File: config.mk
export PLATFORM = asap7
export DESIGN_NAME = stream_demux_1to4
export DESIGN_NICKNAME = d
export VERILOG_FILES = /design/src/rtl/stream_demux_1to4.sv
export SDC_FILE = /design/constraint.sdc
export NUM_CORES = 1
export LEC_CHECK = 0
export ABC_CLOCK_PERIOD_IN_PS = 460
export BUFFER_PORTS_ARGS = -buffer_cell BUFx4_ASAP7_75t_R
export CORE_UTILIZATION = 49
export CORNER = TC
export DETAILED_ROUTE_END_ITERATION = 6
export GPL_TIMING_DRIVEN = 1
export PLACE_DENSITY = 0.75
export RECOVER_POWER = 25
export SETUP_SLACK_MARGIN = 40.0
export SLEW_MARGIN = 15
export SYNTH_ARGS = -nofsm -noshare
export SYNTH_HDL_FRONTEND = slang
export SYNTH_SLANG_ARGS = --single-unit
File: constraint.sdc
# times in ps, capacitances in fF
create_clock -name clk -period 460 [get_ports clk]
set_clock_uncertainty 10 [all_clocks]
set_input_delay 46 -clock clk [delete_from_list [all_inputs] [get_ports clk]]
set_output_delay 46 -clock clk [all_outputs]
set_load 1 [all_outputs]
File: src/rtl/stream_demux_1to4.sv
// 1-to-4 packet demultiplexer with per-channel 1-entry output buffers and packet-locked routing.
// Define DEMUX_CNT_EN to add saturating per-channel packet counters on port pkt_cnt.
module stream_demux_1to4 #(
  parameter int unsigned W     = 8,
  parameter int unsigned CNT_W = 8
) (
  input  logic             clk,
  input  logic             rst,
  input  logic [W-1:0]     in_data,
  input  logic             in_last,
  input  logic             in_valid,
  output logic             in_ready,
  input  logic [1:0]       s,
  output logic [4*W-1:0]   out_data,
  output logic [3:0]       out_last,
  output logic [3:0]       out_valid,
`ifdef DEMUX_CNT_EN
  output logic [4*CNT_W-1:0] pkt_cnt,
`endif
  input  logic [3:0]       out_ready
);

  typedef enum logic [0:0] {StIdle, StBusy} state_e;

  state_e     state_q;
  logic [1:0] cur_sel_q;
  logic [1:0] ch;
  logic       accept;

  // The select is only honoured on a packet's first beat.
  always_comb begin
    ch       = (state_q == StIdle) ? s : cur_sel_q;
    in_ready = !out_valid[ch] | out_ready[ch];
    accept   = in_valid & in_ready;
  end

  always_ff @(posedge clk) begin
    if (rst) begin
      state_q   <= StIdle;
      cur_sel_q <= 2'd0;
      out_valid <= 4'b0000;
      out_last  <= 4'b0000;
      out_data  <= '0;
    end else begin
      for (int k = 0; k < 4; k++) begin
        if (accept && (ch == 2'(k))) begin
          out_valid[k]       <= 1'b1;
          out_last[k]        <= in_last;
          out_data[k*W +: W] <= in_data;
        end else if (out_valid[k] && out_ready[k]) begin
          out_valid[k] <= 1'b0;
        end
      end
      if (accept) begin
        unique case (state_q)
          StIdle: begin
            if (!in_last) begin
              state_q   <= StBusy;
              cur_sel_q <= s;
            end
          end
          StBusy: begin
            if (in_last) state_q <= StIdle;
          end
          default: state_q <= StIdle;
        endcase
      end
    end
  end

`ifdef DEMUX_CNT_EN
  always_ff @(posedge clk) begin
    if (rst) begin
      pkt_cnt <= '0;
    end else begin
      for (int k = 0; k < 4; k++) begin
        if (accept && in_last && (ch == 2'(k)) && (pkt_cnt[k*CNT_W +: CNT_W] != {CNT_W{1'b1}})) begin
          pkt_cnt[k*CNT_W +: CNT_W] <= pkt_cnt[k*CNT_W +: CNT_W] + 1'b1;
        end
      end
    end
  end
`endif

endmodule

# == Word-level counts from Yosys, hierarchy flattened ==
# Index checks and enable logic that the tools add are counted.
# word_totals
reg_bits,43
# op_classes
magnitude_cmp,1
n_eq_ne,3
muxes,14
bitwise_logic,4
n_reduce_logical,15
# ops
cell,count
1-bit two-way mux,11
1-bit logical AND,8
2-bit nonzero test,4
1-bit binary-select mux with 2-bit select,2
"2-bit == test, second input constant",2
"2-bit by 3-bit less-than comparator with 1-bit output, second input constant",1
3-bit AND reduction,1
"2-bit by 1-bit == test with 1-bit output, second input constant",1
2-bit zero test,1
2-bit two-way mux,1
1-bit NOT,2
1-bit AND,1
1-bit zero test,1
1-bit OR,1

# == Depth between registers and ports, before layout ==
# Gate-level depths: netlist (run 1).
# depth
ltp_word,8
ltp_mapped,9
depth_no_buf,6

# == Worst setup path before layout (run 1) ==
# OpenSTA, ideal clock, no wires.
# synth_timing
kind,register -> register
start,register state_q
end,register out_valid[1]
setup_ps,20.3
t_arrival_ps,254.4
path_slack_ps,175.3
path_stages_with_launch,10
n_path_buf,3
period_less_slack_ps,284.7
cell_sequence,DFFHQNx1 > INVx3 > OR2x2 > BUFx6f > NAND2x1 > OR4x1 > BUFx3 > BUFx4f > OA21x2 > NOR2x1
# synth_via
elab_chain_len,8
word_cells_on_any_way,12
classes_between,eq/ne (1); mux (6); bitwise (2); reduce/logical (3)
# synth_lines
item,line,source
start: declaration,25,state_e state_q;
start signal: assignment,39,state_q <= StIdle;
start signal: assignment,58,state_q <= StBusy;
start signal: assignment,63,if (in_last) state_q <= StIdle;
2-bit two-way mux (*),32,ch = (state_q == StIdle) ? s : cur_sel_q;
1-bit binary-select mux with 2-bit select,33,in_ready = !out_valid[ch] | out_ready[ch];
1-bit two-way mux (implied by the code),33,
1-bit zero test,33,
1-bit OR,33,
1-bit AND,34,accept = in_valid & in_ready;
1-bit logical AND (*),46,if (accept && (ch == 2'(k))) begin
1-bit two-way mux or 2-bit nonzero test (tied branches),--,
end signal: assignment,41,out_valid <= 4'b0000;
end signal: indexed assignment,47,out_valid[k] <= 1'b1;
end signal: indexed assignment,51,out_valid[k] <= 1'b0;
end: declaration,16,"output logic [3:0] out_valid,"
# Every way passes the cells marked *; elsewhere a longest branch is shown, timed or not. The select of a mux whose other input is x is not followed.
# A chain may end at the register's enable or synchronous reset.

# == Worst setup path in the final report (run 1) ==
# layout_timing
start,register state_q
end,output port in_ready
# layout_via
elab_chain_len,5
word_cells_on_any_way,7
classes_between,mux (5); bitwise (1); reduce/logical (1)
# layout_lines
item,line,source
2-bit two-way mux (*),32,
1-bit binary-select mux with 2-bit select,33,
1-bit two-way mux (implied by the code),33,
1-bit zero test,33,
1-bit OR (*),33,
end: declaration,12,"output logic in_ready,"
# Marked as above.

==> results.json, run 1 <==
{
  "status": "finished, final reports clean",
  "die_w_um": 9.532,
  "dp_hpwl_um": 346.3,
  "drv_slew": 0,
  "first_iter_violations": 35,
  "synth.area.top_cells": "DFFHQNx1 (45%), OA211x2 (16%), NAND2x1 (12%)",
  "r2r_cells": 6,
  "yosysWarnings": 1,
  "m4_usage_pct": 3.399,
  "clk_pin_slew_ps": 39,
  "min_period_over_period_pct": 77.84,
  "synth.cell_area_um2": 27.80,
  "synth_top_area_share_pct": 45.10,
  "period_needed_ps": 358.0,
  "totalPowerFinal_mw": 0.2429,
  "insertion_delay_ps": 53,
  "intPower_mw": 0.1789,
  "total_leakage_power_nw": 32.65,
  "r2r_start": "state_q$_SDFFE_PP0P_",
  "most-common-layout-cells": "BUFx4 (58), INVx1 (45), DFFHQNx1 (43), NAND2x1 (38), OA211x2 (37)",
  "rrSetupSlack_ps": 119,
  "avgViaCountPerCell": 6.038,
  "hold_class": "input pin to register",
  "routed_wl_um": 489,
  "die-area_um2": 90.86,
  "overflow": 0,
  "synth_fp_nets": 231,
  "syn_to_final_growth_pct": 23.55,
  "worstSetupStartpointType": "register",
  "min_from": "in_data[1]",
  "power.switching_fraction_pct": 26.33,
  "grt.busiest_layer": "M2",
  "switching_power_mw": 0.06396,
  "post_dp_cell_area_um2": 33.59,
  "setup_violations": 0,
  "initial_core_util_pct": 50.81,
  "rsz0062_at_grt": "no",
  "cts_resized": 0,
  "p_per_area_nw_per_um2": 7071,
  "wl_per_cell_um": 1.533,
  "placeableCoreArea_um2": 54.72,
  "power_frac_comb_pct": 22.8,
  "io_pins": 59,
  "numPortBuffers": 58,
  "power.share.clock_pct": 24.1,
  "max_freq_mhz": 2793,
  "ys_types": 24,
  "max-clock-path-buffers": 2,
  "die_y_um": 9.532,
  "peakVddDrop_v": 0.001643,
  "ys_seq_elements": 43,
  "grt_max_degree": 40,
  "drive_gt1_share_pct": 44.15,
  "grt_use_total_pct": 6.969,
  "worstMarginPinSlew_ps": 235.3,
  "cts_buffers": 5,
  "vias": 1926,
  "drv_cap": 0,
  "syn-mean-instance-area_um2": 0.1305,
  "critPathRequiredTime_ps": 404,
  "hold_viol": 0,
  "cts_setup_buffers": 0,
  "root_buffer": "BUFx2",
  "grt_pass1_vias": 1854,
  "diodes": 0,
  "r2r_end": "out_data[27]$_SDFFE_PP0P_",
  "ant_nets": 0,
  "crit_arrival_ps": 302,
  "final_common_cell": "BUFx4",
  "tns_ps": 0,
  "synth_seq_area_share_pct": 45.10,
  "grt_pass1_wl_um": 812,
  "grt_use_m3_pct": 11.79,
  "firstDrtPassIters": 2,
  "cp-end-kind": "primary output",
  "worstHoldEndpoint": "out_data[25]$_SDFFE_PP0P_",
  "slew_headroom_pct": 26.47,
  "seq_power_share_pct": 53.2,
  "place_congestion": 0.5008,
  "synthCells": 213,
  "holdPathStages": 3,
  "yosysTopAreaCell": "DFFHQNx1",
  "nets": 283,
  "final_area_um2": 34.35,
  "clkSinkCount": 43,
  "num_rows": 27,
  "worst-path-max-fanout": 6,
  "critical_path_class": "register to primary output",
  "m2_usage_pct": 15.99,
  "cts.htree.levels": 2,
  "drc": 0,
  "cts_tree": "done"
}
==> routing by layer <==
metal | vias up | wire [um]
M7 | - | 0
M6 | 0 | 0
M5 | 0 | 27
M4 | 34 | 59
M3 | 133 | 199
M2 | 972 | 203
M1 | 787 | -
==> stage by stage <==
step	utilization, %	hold WS, ps	setup WS, ps	std cells
2_1_floorplan	-	45.16	175.3	213
3_3_place_gp	61.39	58.64	128.3	311
3_5_place_dp	61.39	58.82	125.0	311
4_1_cts	62.78	7.996	101.9	319
5_1_grt	62.78	6.218	92.55	319
6_report	62.78	8.379	102.0	319
==> area by class of cell <==
class,instances,area (um^2)
inverter,46,2.041
timing repair buffer,59,5.992
sequential,43,12.54
fill,302,20.37
tap,54,1.575
clock buffer,7,0.6853
multi-input combinational,110,11.52
==> how the worst max path moves through the flow <==
stage | from | endpoint | slack, ps | depth (start not counted)
finish | state_q$_SDFFE_PP0P_ | in_ready | 102 | 6
CTS | state_q$_SDFFE_PP0P_ | in_ready | 102 | 6
detailed placement | state_q$_SDFFE_PP0P_ | out_data[27]$_SDFFE_PP0P_ | 125 | 6
global route | state_q$_SDFFE_PP0P_ | in_ready | 93 | 6
global placement | state_q$_SDFFE_PP0P_ | out_data[26]$_SDFFE_PP0P_ | 128 | 6
floorplan | state_q$_SDFFE_PP0P_ | out_valid[1]$_SDFFE_PP0P_ | 175 | 9
==> state kept, by name, summed over array words and instances, names as in the netlist <==
register   count
cur_sel_q      2
state_q        1
out_last       4
out_valid      4
out_data      32
==> critical path, stage by stage, from the launching register on <==
cell      delay (ps)
DFFHQNx1          76
INVx3             16
NAND2x1           35
AND4x2            43
OA21x2            31
NOR2x1            18
BUFx4             29
==> cell families (layout without fill, tap and decap cells) <==
group | count (synthesis) | in the layout | synth area share [%]
compound gates | 49 | 49 | 20.61
simple gates | 61 | 61 | 20.82
flops | 43 | 43 | 45.10
buf+inv | 60 | 112 | 13.48
==> Yosys cell counts (all sizes together) <==
master,count
AND2,2
AND3,1
AND4,1
AOI21,4
AOI221,1
BUF,14
DFFHQN,43
INV,46
NAND2,38
NAND3,1
NOR2,5
NOR3,1
OA21,5
OA211,37
OAI21,2
OR2,4
OR3,2
OR4,6
==> power groups by stage <==
stage	Combinational [mW]	Sequential, mW	Clock, mW
2_1_floorplan	0.0381	0.133	0
3_3_place_gp	0.0550	0.134	0
3_5_place_dp	0.0553	0.134	0
4_1_cts	0.0557	0.129	0.0590
5_1_grt	0.0585	0.130	0.0619
6_report	0.0553	0.129	0.0585
==> timing repair <==
item	in CTS	in global routing
setup endpoints to repair	0	0
hold endpoints to repair	4	0
hold buffers	1	0
Note: power is estimated with default switching activity, not from simulation.
==> inputs of run 2 (changes only) <==
Settings changed: ABC_AREA set to 1, ABC_CLOCK_PERIOD_IN_PS 460 to 345, PLACE_DENSITY 0.75 to 0.72.
Clock period 460 ps to 345 ps, I/O delays scaled along.
==> run 2 against run 1 <==
First-iteration DRC count shrank 20%. Area after synthesis grew 40%. Critical endpoint is now out_data[29]$_SDFFE_PP0P_. Cell count grew 36%. Sequential cell count is the same. Sequential power grew 22%. Die area grew 31%. Critical path type is now register to register. Count of clock-buffer cells in the layout grew 1. Final area grew 42%. Clock power grew 73%. Critical path depth grew 6. Highest routed layer unchanged.
==> results.json, run 2 <==
{
  "r2r_end": "out_data[29]$_SDFFE_PP0P_",
  "synth_top_area_share_pct": 32.29,
  "synth_common_cells": "INVx1 (52), OAI21x1 (52), AOI21x1 (51)",
  "holdPathStages": 3,
  "critPathRequiredTime_ps": 374,
  "grt_max_degree": 40,
  "setup_violations": 0,
  "max-clock-path-buffers": 2,
  "min_from": "out_ready[2]",
  "vias": 2791,
  "wl_m2_um": 315,
  "min_period_over_period_pct": 94.18,
  "overflow": 0,
  "grt_pass1_wl_um": 1248,
  "placeableCoreArea_um2": 76.52,
  "ys_seq_elements": 43,
  "total_leakage_power_nw": 44.79,
  "clkSinkCount": 43,
  "grt.busiest_layer": "M2",
  "syn_to_final_growth_pct": 25.35,
  "yosysWarnings": 1,
  "intPower_mw": 0.2455,
  "m2_usage_pct": 18.79,
  "place_congestion": 0.5333,
  "r2r_cells": 12,
  "critical_path_class": "register to register",
  "wl_m4_um": 62,
  "crit_path_max_incr_delay_ps": 68,
  "cp-end-kind": "register",
  "insertion_delay_ps": 56,
  "largest_register": "out_data",
  "synth.cell_area_um2": 38.83,
  "r2r_start": "state_q$_SDFFE_PP0P_",
  "rsz0062_at_grt": "yes",
  "die-area_um2": 118.8,
  "worstPathCellList": "BUFx3 > NAND2x2 > OAI21x1 > BUFx3 > BUFx3 > OAI21x1 > NAND2x1 > OAI21x1 > BUFx3 > BUFx6f > OAI21x1 > AOI21x1",
  "grt_use_m3_pct": 15.67,
  "grt_use_total_pct": 8.120,
  "firstDrtPassIters": 2,
  "drive_gt1_share_pct": 31.35,
  "worstHoldEndpoint": "out_valid[2]$_SDFFE_PP0P_",
  "period_needed_ps": 324.9,
  "hold_viol": 0,
  "yosysTopAreaCell": "DFFHQNx1",
  "nets": 387,
  "die_y_um": 10.90,
  "switching_power_mw": 0.1145,
  "m4_usage_pct": 2.875,
  "fillCellCount": 421,
  "io_pins": 59,
  "slew_headroom_pct": 54.92,
  "drv_slew": 0,
  "largest_reg_flops": 32,
  "worstMarginPinSlew_ps": 144.2,
  "first_iter_violations": 28,
  "clk_pin_slew_ps": 42,
  "num_rows": 32,
  "worstSetupStartpointType": "register",
  "routed_wl_um": 779,
  "diodes": 0,
  "synthCells": 302,
  "ys.flop_type": "DFFHQNx1",
  "p_per_area_nw_per_um2": 7398,
  "initial_core_util_pct": 50.74,
  "crit_family": "buffers and inverters",
  "die_w_um": 10.90,
  "cts_buffers": 5,
  "wl_per_cell_um": 1.795,
  "reg_top3": "out_data (32), out_last (4), out_valid (4)",
  "max_freq_mhz": 3078,
  "peakVddDrop_v": 0.002987,
  "cts.htree.levels": 2,
  "root_buffer": "BUFx2",
  "drv_cap": 0,
  "most-common-layout-cells": "BUFx4 (57), OAI21x1 (52), INVx1 (51), AOI21x1 (51), DFFHQNx1 (43)",
  "multiInputGateArea_um2": 21.62,
  "power_frac_comb_pct": 28.0,
  "seq_area_um2": 12.54,
  "dp_hpwl_um": 557,
  "status": "finished, final reports clean",
  "grt_pass1_vias": 2614,
  "cts_tree": "done",
  "synth_fp_nets": 320,
  "ant_nets": 0,
  "final_common_cell": "BUFx4",
  "syn-mean-instance-area_um2": 0.1286,
  "numPortBuffers": 58,
  "async_flop_share_pct": 0,
  "m3_wirelength_um": 378,
  "hold_slack_ps": 1.776,
  "power.share.clock_pct": 28.1,
  "avgViaCountPerCell": 6.431,
  "tns_ps": 0,
  "worst-path-max-fanout": 8,
  "seq_power_share_pct": 43.9,
  "ys_types": 15,
  "hold_class": "input pin to register",
  "cpMaxStageDelayCell": "DFFHQNx1",
  "synth.area.top_cells": "DFFHQNx1 (32%), NAND3x1 (16%), OAI21x1 (16%)",
  "power.switching_fraction_pct": 31.79,
  "synth_seq_area_share_pct": 32.29,
  "crit_arrival_ps": 354,
  "drc": 0,
  "crit_buf_inv": 5,
  "rrSetupSlack_ps": 20
}
## run 2: changes by cell type after synthesis, sizes merged, moves of 2 or more
cell / previous run / this run
AOI21: 4 / 51
BUF: 14 / 26
INV: 46 / 58
NAND2: 38 / 7
NAND3: 1 / 38
NOR2: 5 / 20
OA211: 37 / 0
OAI21: 2 / 52
OR2: 4 / 0
OR3: 2 / 0
OR4: 6 / 0
## run 2: timing repair
action	4_1_cts	5_1_grt
resized for setup	21	3
gates cloned	3	0
hold buffers	2	0
endpoints found under the hold margin	2	0
setup endpoints to repair	44	44
pin swaps	4	5
setup buffers	12	1
## run 2: cell families (layout without fill, tap and decap cells)
| logic type | after synthesis | after routing | share of synthesized area (%) |
|---|---|---|---|
| DFF | 43 | 43 | 32.29 |
| and+or+nand+nor | 67 | 67 | 22.83 |
| AOI/OAI and AO/OA | 108 | 108 | 32.26 |
| buffers and inverters | 84 | 152 | 12.62 |
## run 2: worst max-delay path by stage
| stage | cells after the start | slack (ps) | to | from |
|---|---|---|---|---|
| global route | 8 | 10 | in_ready | state_q$_SDFFE_PP0P_ |
| floorplan | 11 | 41 | out_data[24]$_SDFFE_PP0P_ | state_q$_SDFFE_PP0P_ |
| global placement | 10 | 19 | state_q$_SDFFE_PP0P_ | state_q$_SDFFE_PP0P_ |
| finish | 12 | 20 | out_data[29]$_SDFFE_PP0P_ | state_q$_SDFFE_PP0P_ |
| CTS | 8 | 20 | in_ready | state_q$_SDFFE_PP0P_ |
| detailed placement | 10 | 14 | state_q$_SDFFE_PP0P_ | state_q$_SDFFE_PP0P_ |
## run 2: stage by stage
step | total power [mW] | area [um^2] | std cells | setup WS [ps] | util (%)
5_1_grt | 0.3684 | 48.67 | 434 | 9.626 | 63.61
6_report | 0.3601 | 48.67 | 434 | 20.07 | 63.61
4_1_cts | 0.3597 | 48.46 | 433 | 19.61 | 63.34
3_5_place_dp | 0.2561 | 45.42 | 408 | 13.94 | 59.36
3_3_place_gp | 0.2558 | 45.42 | 408 | 18.70 | 59.36
2_1_floorplan | 0.2350 | 38.83 | 302 | 41.48 | -
## run 2: cell type report
cell class                      count  area share [%]
Inverter                           58           5.482
Timing Repair Buffer               86           18.48
Multi-Input combinational cell    175           44.43
Sequential cell                    43           25.76
Tap cell                           64           3.835
Clock buffer                        8           2.007
## run 2: power groups by stage
stage	registers [mW]	logic [mW]	clock network (mW)
floorplan	0.165	0.0703	0
global placement	0.165	0.0906	0
detailed placement	0.165	0.0908	0
CTS	0.158	0.100	0.101
global route	0.158	0.105	0.105
finish	0.158	0.101	0.101
## run 2: per-layer routing
layer | up-vias | share of wire [%]
M7 | - | 0
M6 | 0 | 0
M5 | 0 | 2.8
M4 | 33 | 8.0
M3 | 146 | 49
M2 | 1511 | 40
M1 | 1101 | -
## run 2: worst reg2reg max path, stage delays in order (launching register included)
cell and delay, ps:
DFFHQNx1 68, BUFx3 28, NAND2x2 11, OAI21x1 26, BUFx3 32, BUFx3 20
OAI21x1 8, NAND2x1 11, OAI21x1 20, BUFx3 26, BUFx6f 22, OAI21x1 15
AOI21x1 13
==> inputs of run 3 (changes only) <==
Settings changed: ABC_CLOCK_PERIOD_IN_PS 345 to 400, CORE_MARGIN set to 1.
Clock period 345 ps to 400 ps, I/O delays scaled along.
==> run 3 against run 2 <==
Cell count down 4.6%. First-iteration DRC count up 93%. Count of clock-buffer cells in the layout down 2. Sequential power down 13%. Core utilization down 3.7 points. Combinational power down 24%. Sequential share of layout area up 1.6 points. Non-clock buffer count down 19. Power down 25%. Critical path depth down 5. Critical path type is now register to primary output. Critical endpoint is now in_ready. Largest power group unchanged. Highest routed layer unchanged.
==> results.json, run 3 (synthesis results as in run 2) <==
{
  "hold_class": "input pin to register",
  "tns_ps": 0,
  "rrSetupSlack_ps": 56,
  "cts_tree": "done",
  "setup_violations": 0,
  "avgViaCountPerCell": 6.266,
  "slew_headroom_pct": 60.20,
  "numPortBuffers": 58,
  "placeableCoreArea_um2": 76.52,
  "largest_register": "out_data",
  "largest_reg_flops": 32,
  "io_pins": 59,
  "dp_cells": 403,
  "grt_pass1_wl_um": 1163,
  "critPathRequiredTime_ps": 350,
  "worst-path-max-fanout": 9,
  "cts_buffers": 5,
  "die_y_um": 10.90,
  "min_from": "s[1]",
  "period_needed_ps": 348.4,
  "grt_use_total_pct": 7.610,
  "critical_path_class": "register to primary output",
  "totalPowerFinal_mw": 0.2712,
  "routed_wl_um": 725,
  "die-area_um2": 118.8,
  "drc": 0,
  "cp-startpoint": "state_q$_SDFFE_PP0P_",
  "firstDrtPassIters": 3,
  "r2r_start": "state_q$_SDFFE_PP0P_",
  "clkSinkCount": 43,
  "diodes": 0,
  "peakVddDrop_v": 0.001681,
  "drv_slew": 0,
  "grt_max_degree": 44,
  "drive_gt1_share_pct": 26.29,
  "status": "finished, final reports clean",
  "total_leakage_power_nw": 40.78,
  "overflow": 0,
  "r2r_end": "out_data[1]$_SDFFE_PP0P_",
  "instances_no_fill": 414,
  "min_period_over_period_pct": 87.10,
  "root_buffer": "BUFx2",
  "cts_hold_buf": 0,
  "vias": 2594,
  "final_common_cell": "BUFx4",
  "reg_top3": "out_data (32), out_last (4), out_valid (4)",
  "hold_viol": 0,
  "wl_per_cell_um": 1.751,
  "num_rows": 32,
  "rsz0062_at_grt": "no",
  "endpoint": "in_ready",
  "r2r_cells": 9,
  "nets": 368,
  "p_per_area_nw_per_um2": 5914,
  "grt_pass1_vias": 2407,
  "die_w_um": 10.90,
  "worstMarginPinSlew_ps": 127.3,
  "crit_arrival_ps": 298,
  "drv_cap": 0,
  "cts.htree.levels": 2,
  "dp_hpwl_um": 531.3,
  "cp-end-kind": "primary output",
  "place_congestion": 0.5281,
  "insertion_delay_ps": 55,
  "first_iter_violations": 54,
  "most-common-layout-cells": "BUFx4 (58), INVx1 (52), OAI21x1 (52), AOI21x1 (51), DFFHQNx1 (42)",
  "syn_to_final_growth_pct": 18.10,
  "ant_nets": 0,
  "max_freq_mhz": 2870,
  "max-clock-path-buffers": 2,
  "clk_pin_slew_ps": 40,
  "worstSetupStartpointType": "register",
  "initial_core_util_pct": 50.74
}
==> run 3: layer usage <==
layer	global-route usage [%]	up-vias	routed length [um]
M1	-	1062	-
M2	18.17	1371	295
M3	13.70	127	348
M4	3.143	34	59
M5	2.222	0	20
M6	0	0	0
M7	0	-	0
==> run 3: worst max-delay path, stage by stage, from the launching register on <==
cell and delay, ps:
DFFHQNx2 89, NAND2x1 24, OAI21x1 33, INVx4 25, OAI21x1 16, NAND2x1 20, NAND2x1 11, BUFx4 26
==> run 3: through the flow <==
stage | instance area (um^2) | worst slack [ps] | hold slack (ps) | util, %
2_1_floorplan | 38.83 | 96.48 | 41.94 | -
3_3_place_gp | 44.98 | 55.81 | 52.91 | 58.78
3_5_place_dp | 44.98 | 54.87 | 53.42 | 58.78
4_1_cts | 45.50 | 45.92 | 4.812 | 59.47
5_1_grt | 45.85 | 40.26 | 2.129 | 59.93
6_report | 45.85 | 51.62 | 5.603 | 59.93
==> run 3: how the worst min path moves through the flow <==
stage                                      endpoint  slack (ps)  cells past startpoint
after detailed placement  out_data[26]$_SDFFE_PP0P_          53                      3
after floorplan           cur_sel_q[1]$_SDFFE_PP0P_          42                      2
after global routing      cur_sel_q[1]$_SDFFE_PP0P_           2                      3
after CTS                 cur_sel_q[1]$_SDFFE_PP0P_           5                      3
final                     cur_sel_q[1]$_SDFFE_PP0P_           6                      3
after global placement     out_last[2]$_SDFFE_PP0P_          53                      3
==> run 3: power by group <==
| part | total, mW | switching (mW) | internal, mW |
|---|---|---|---|
| logic | 0.0766 | 0.0499 | 0.0267 |
| clock network | 0.0576 | 0.0413 | 0.0163 |
| registers | 0.137 | 0.00280 | 0.134 |
==> run 3: layout make-up <==
class	instances	area [um^2]
clock buffer	6	0.4374
timing repair buffer	67	6.882
multi-input combinational	175	21.39
tap	64	1.866
fill	415	30.66
inverter	58	2.654
clock inverter	1	0.07290
sequential	43	12.55
==> run 3: repair_timing <==
action	in CTS	in global routing
resized for setup	1	0
endpoints found under the setup margin	1	1
setup buffers	0	4
hold endpoints to repair	0	0
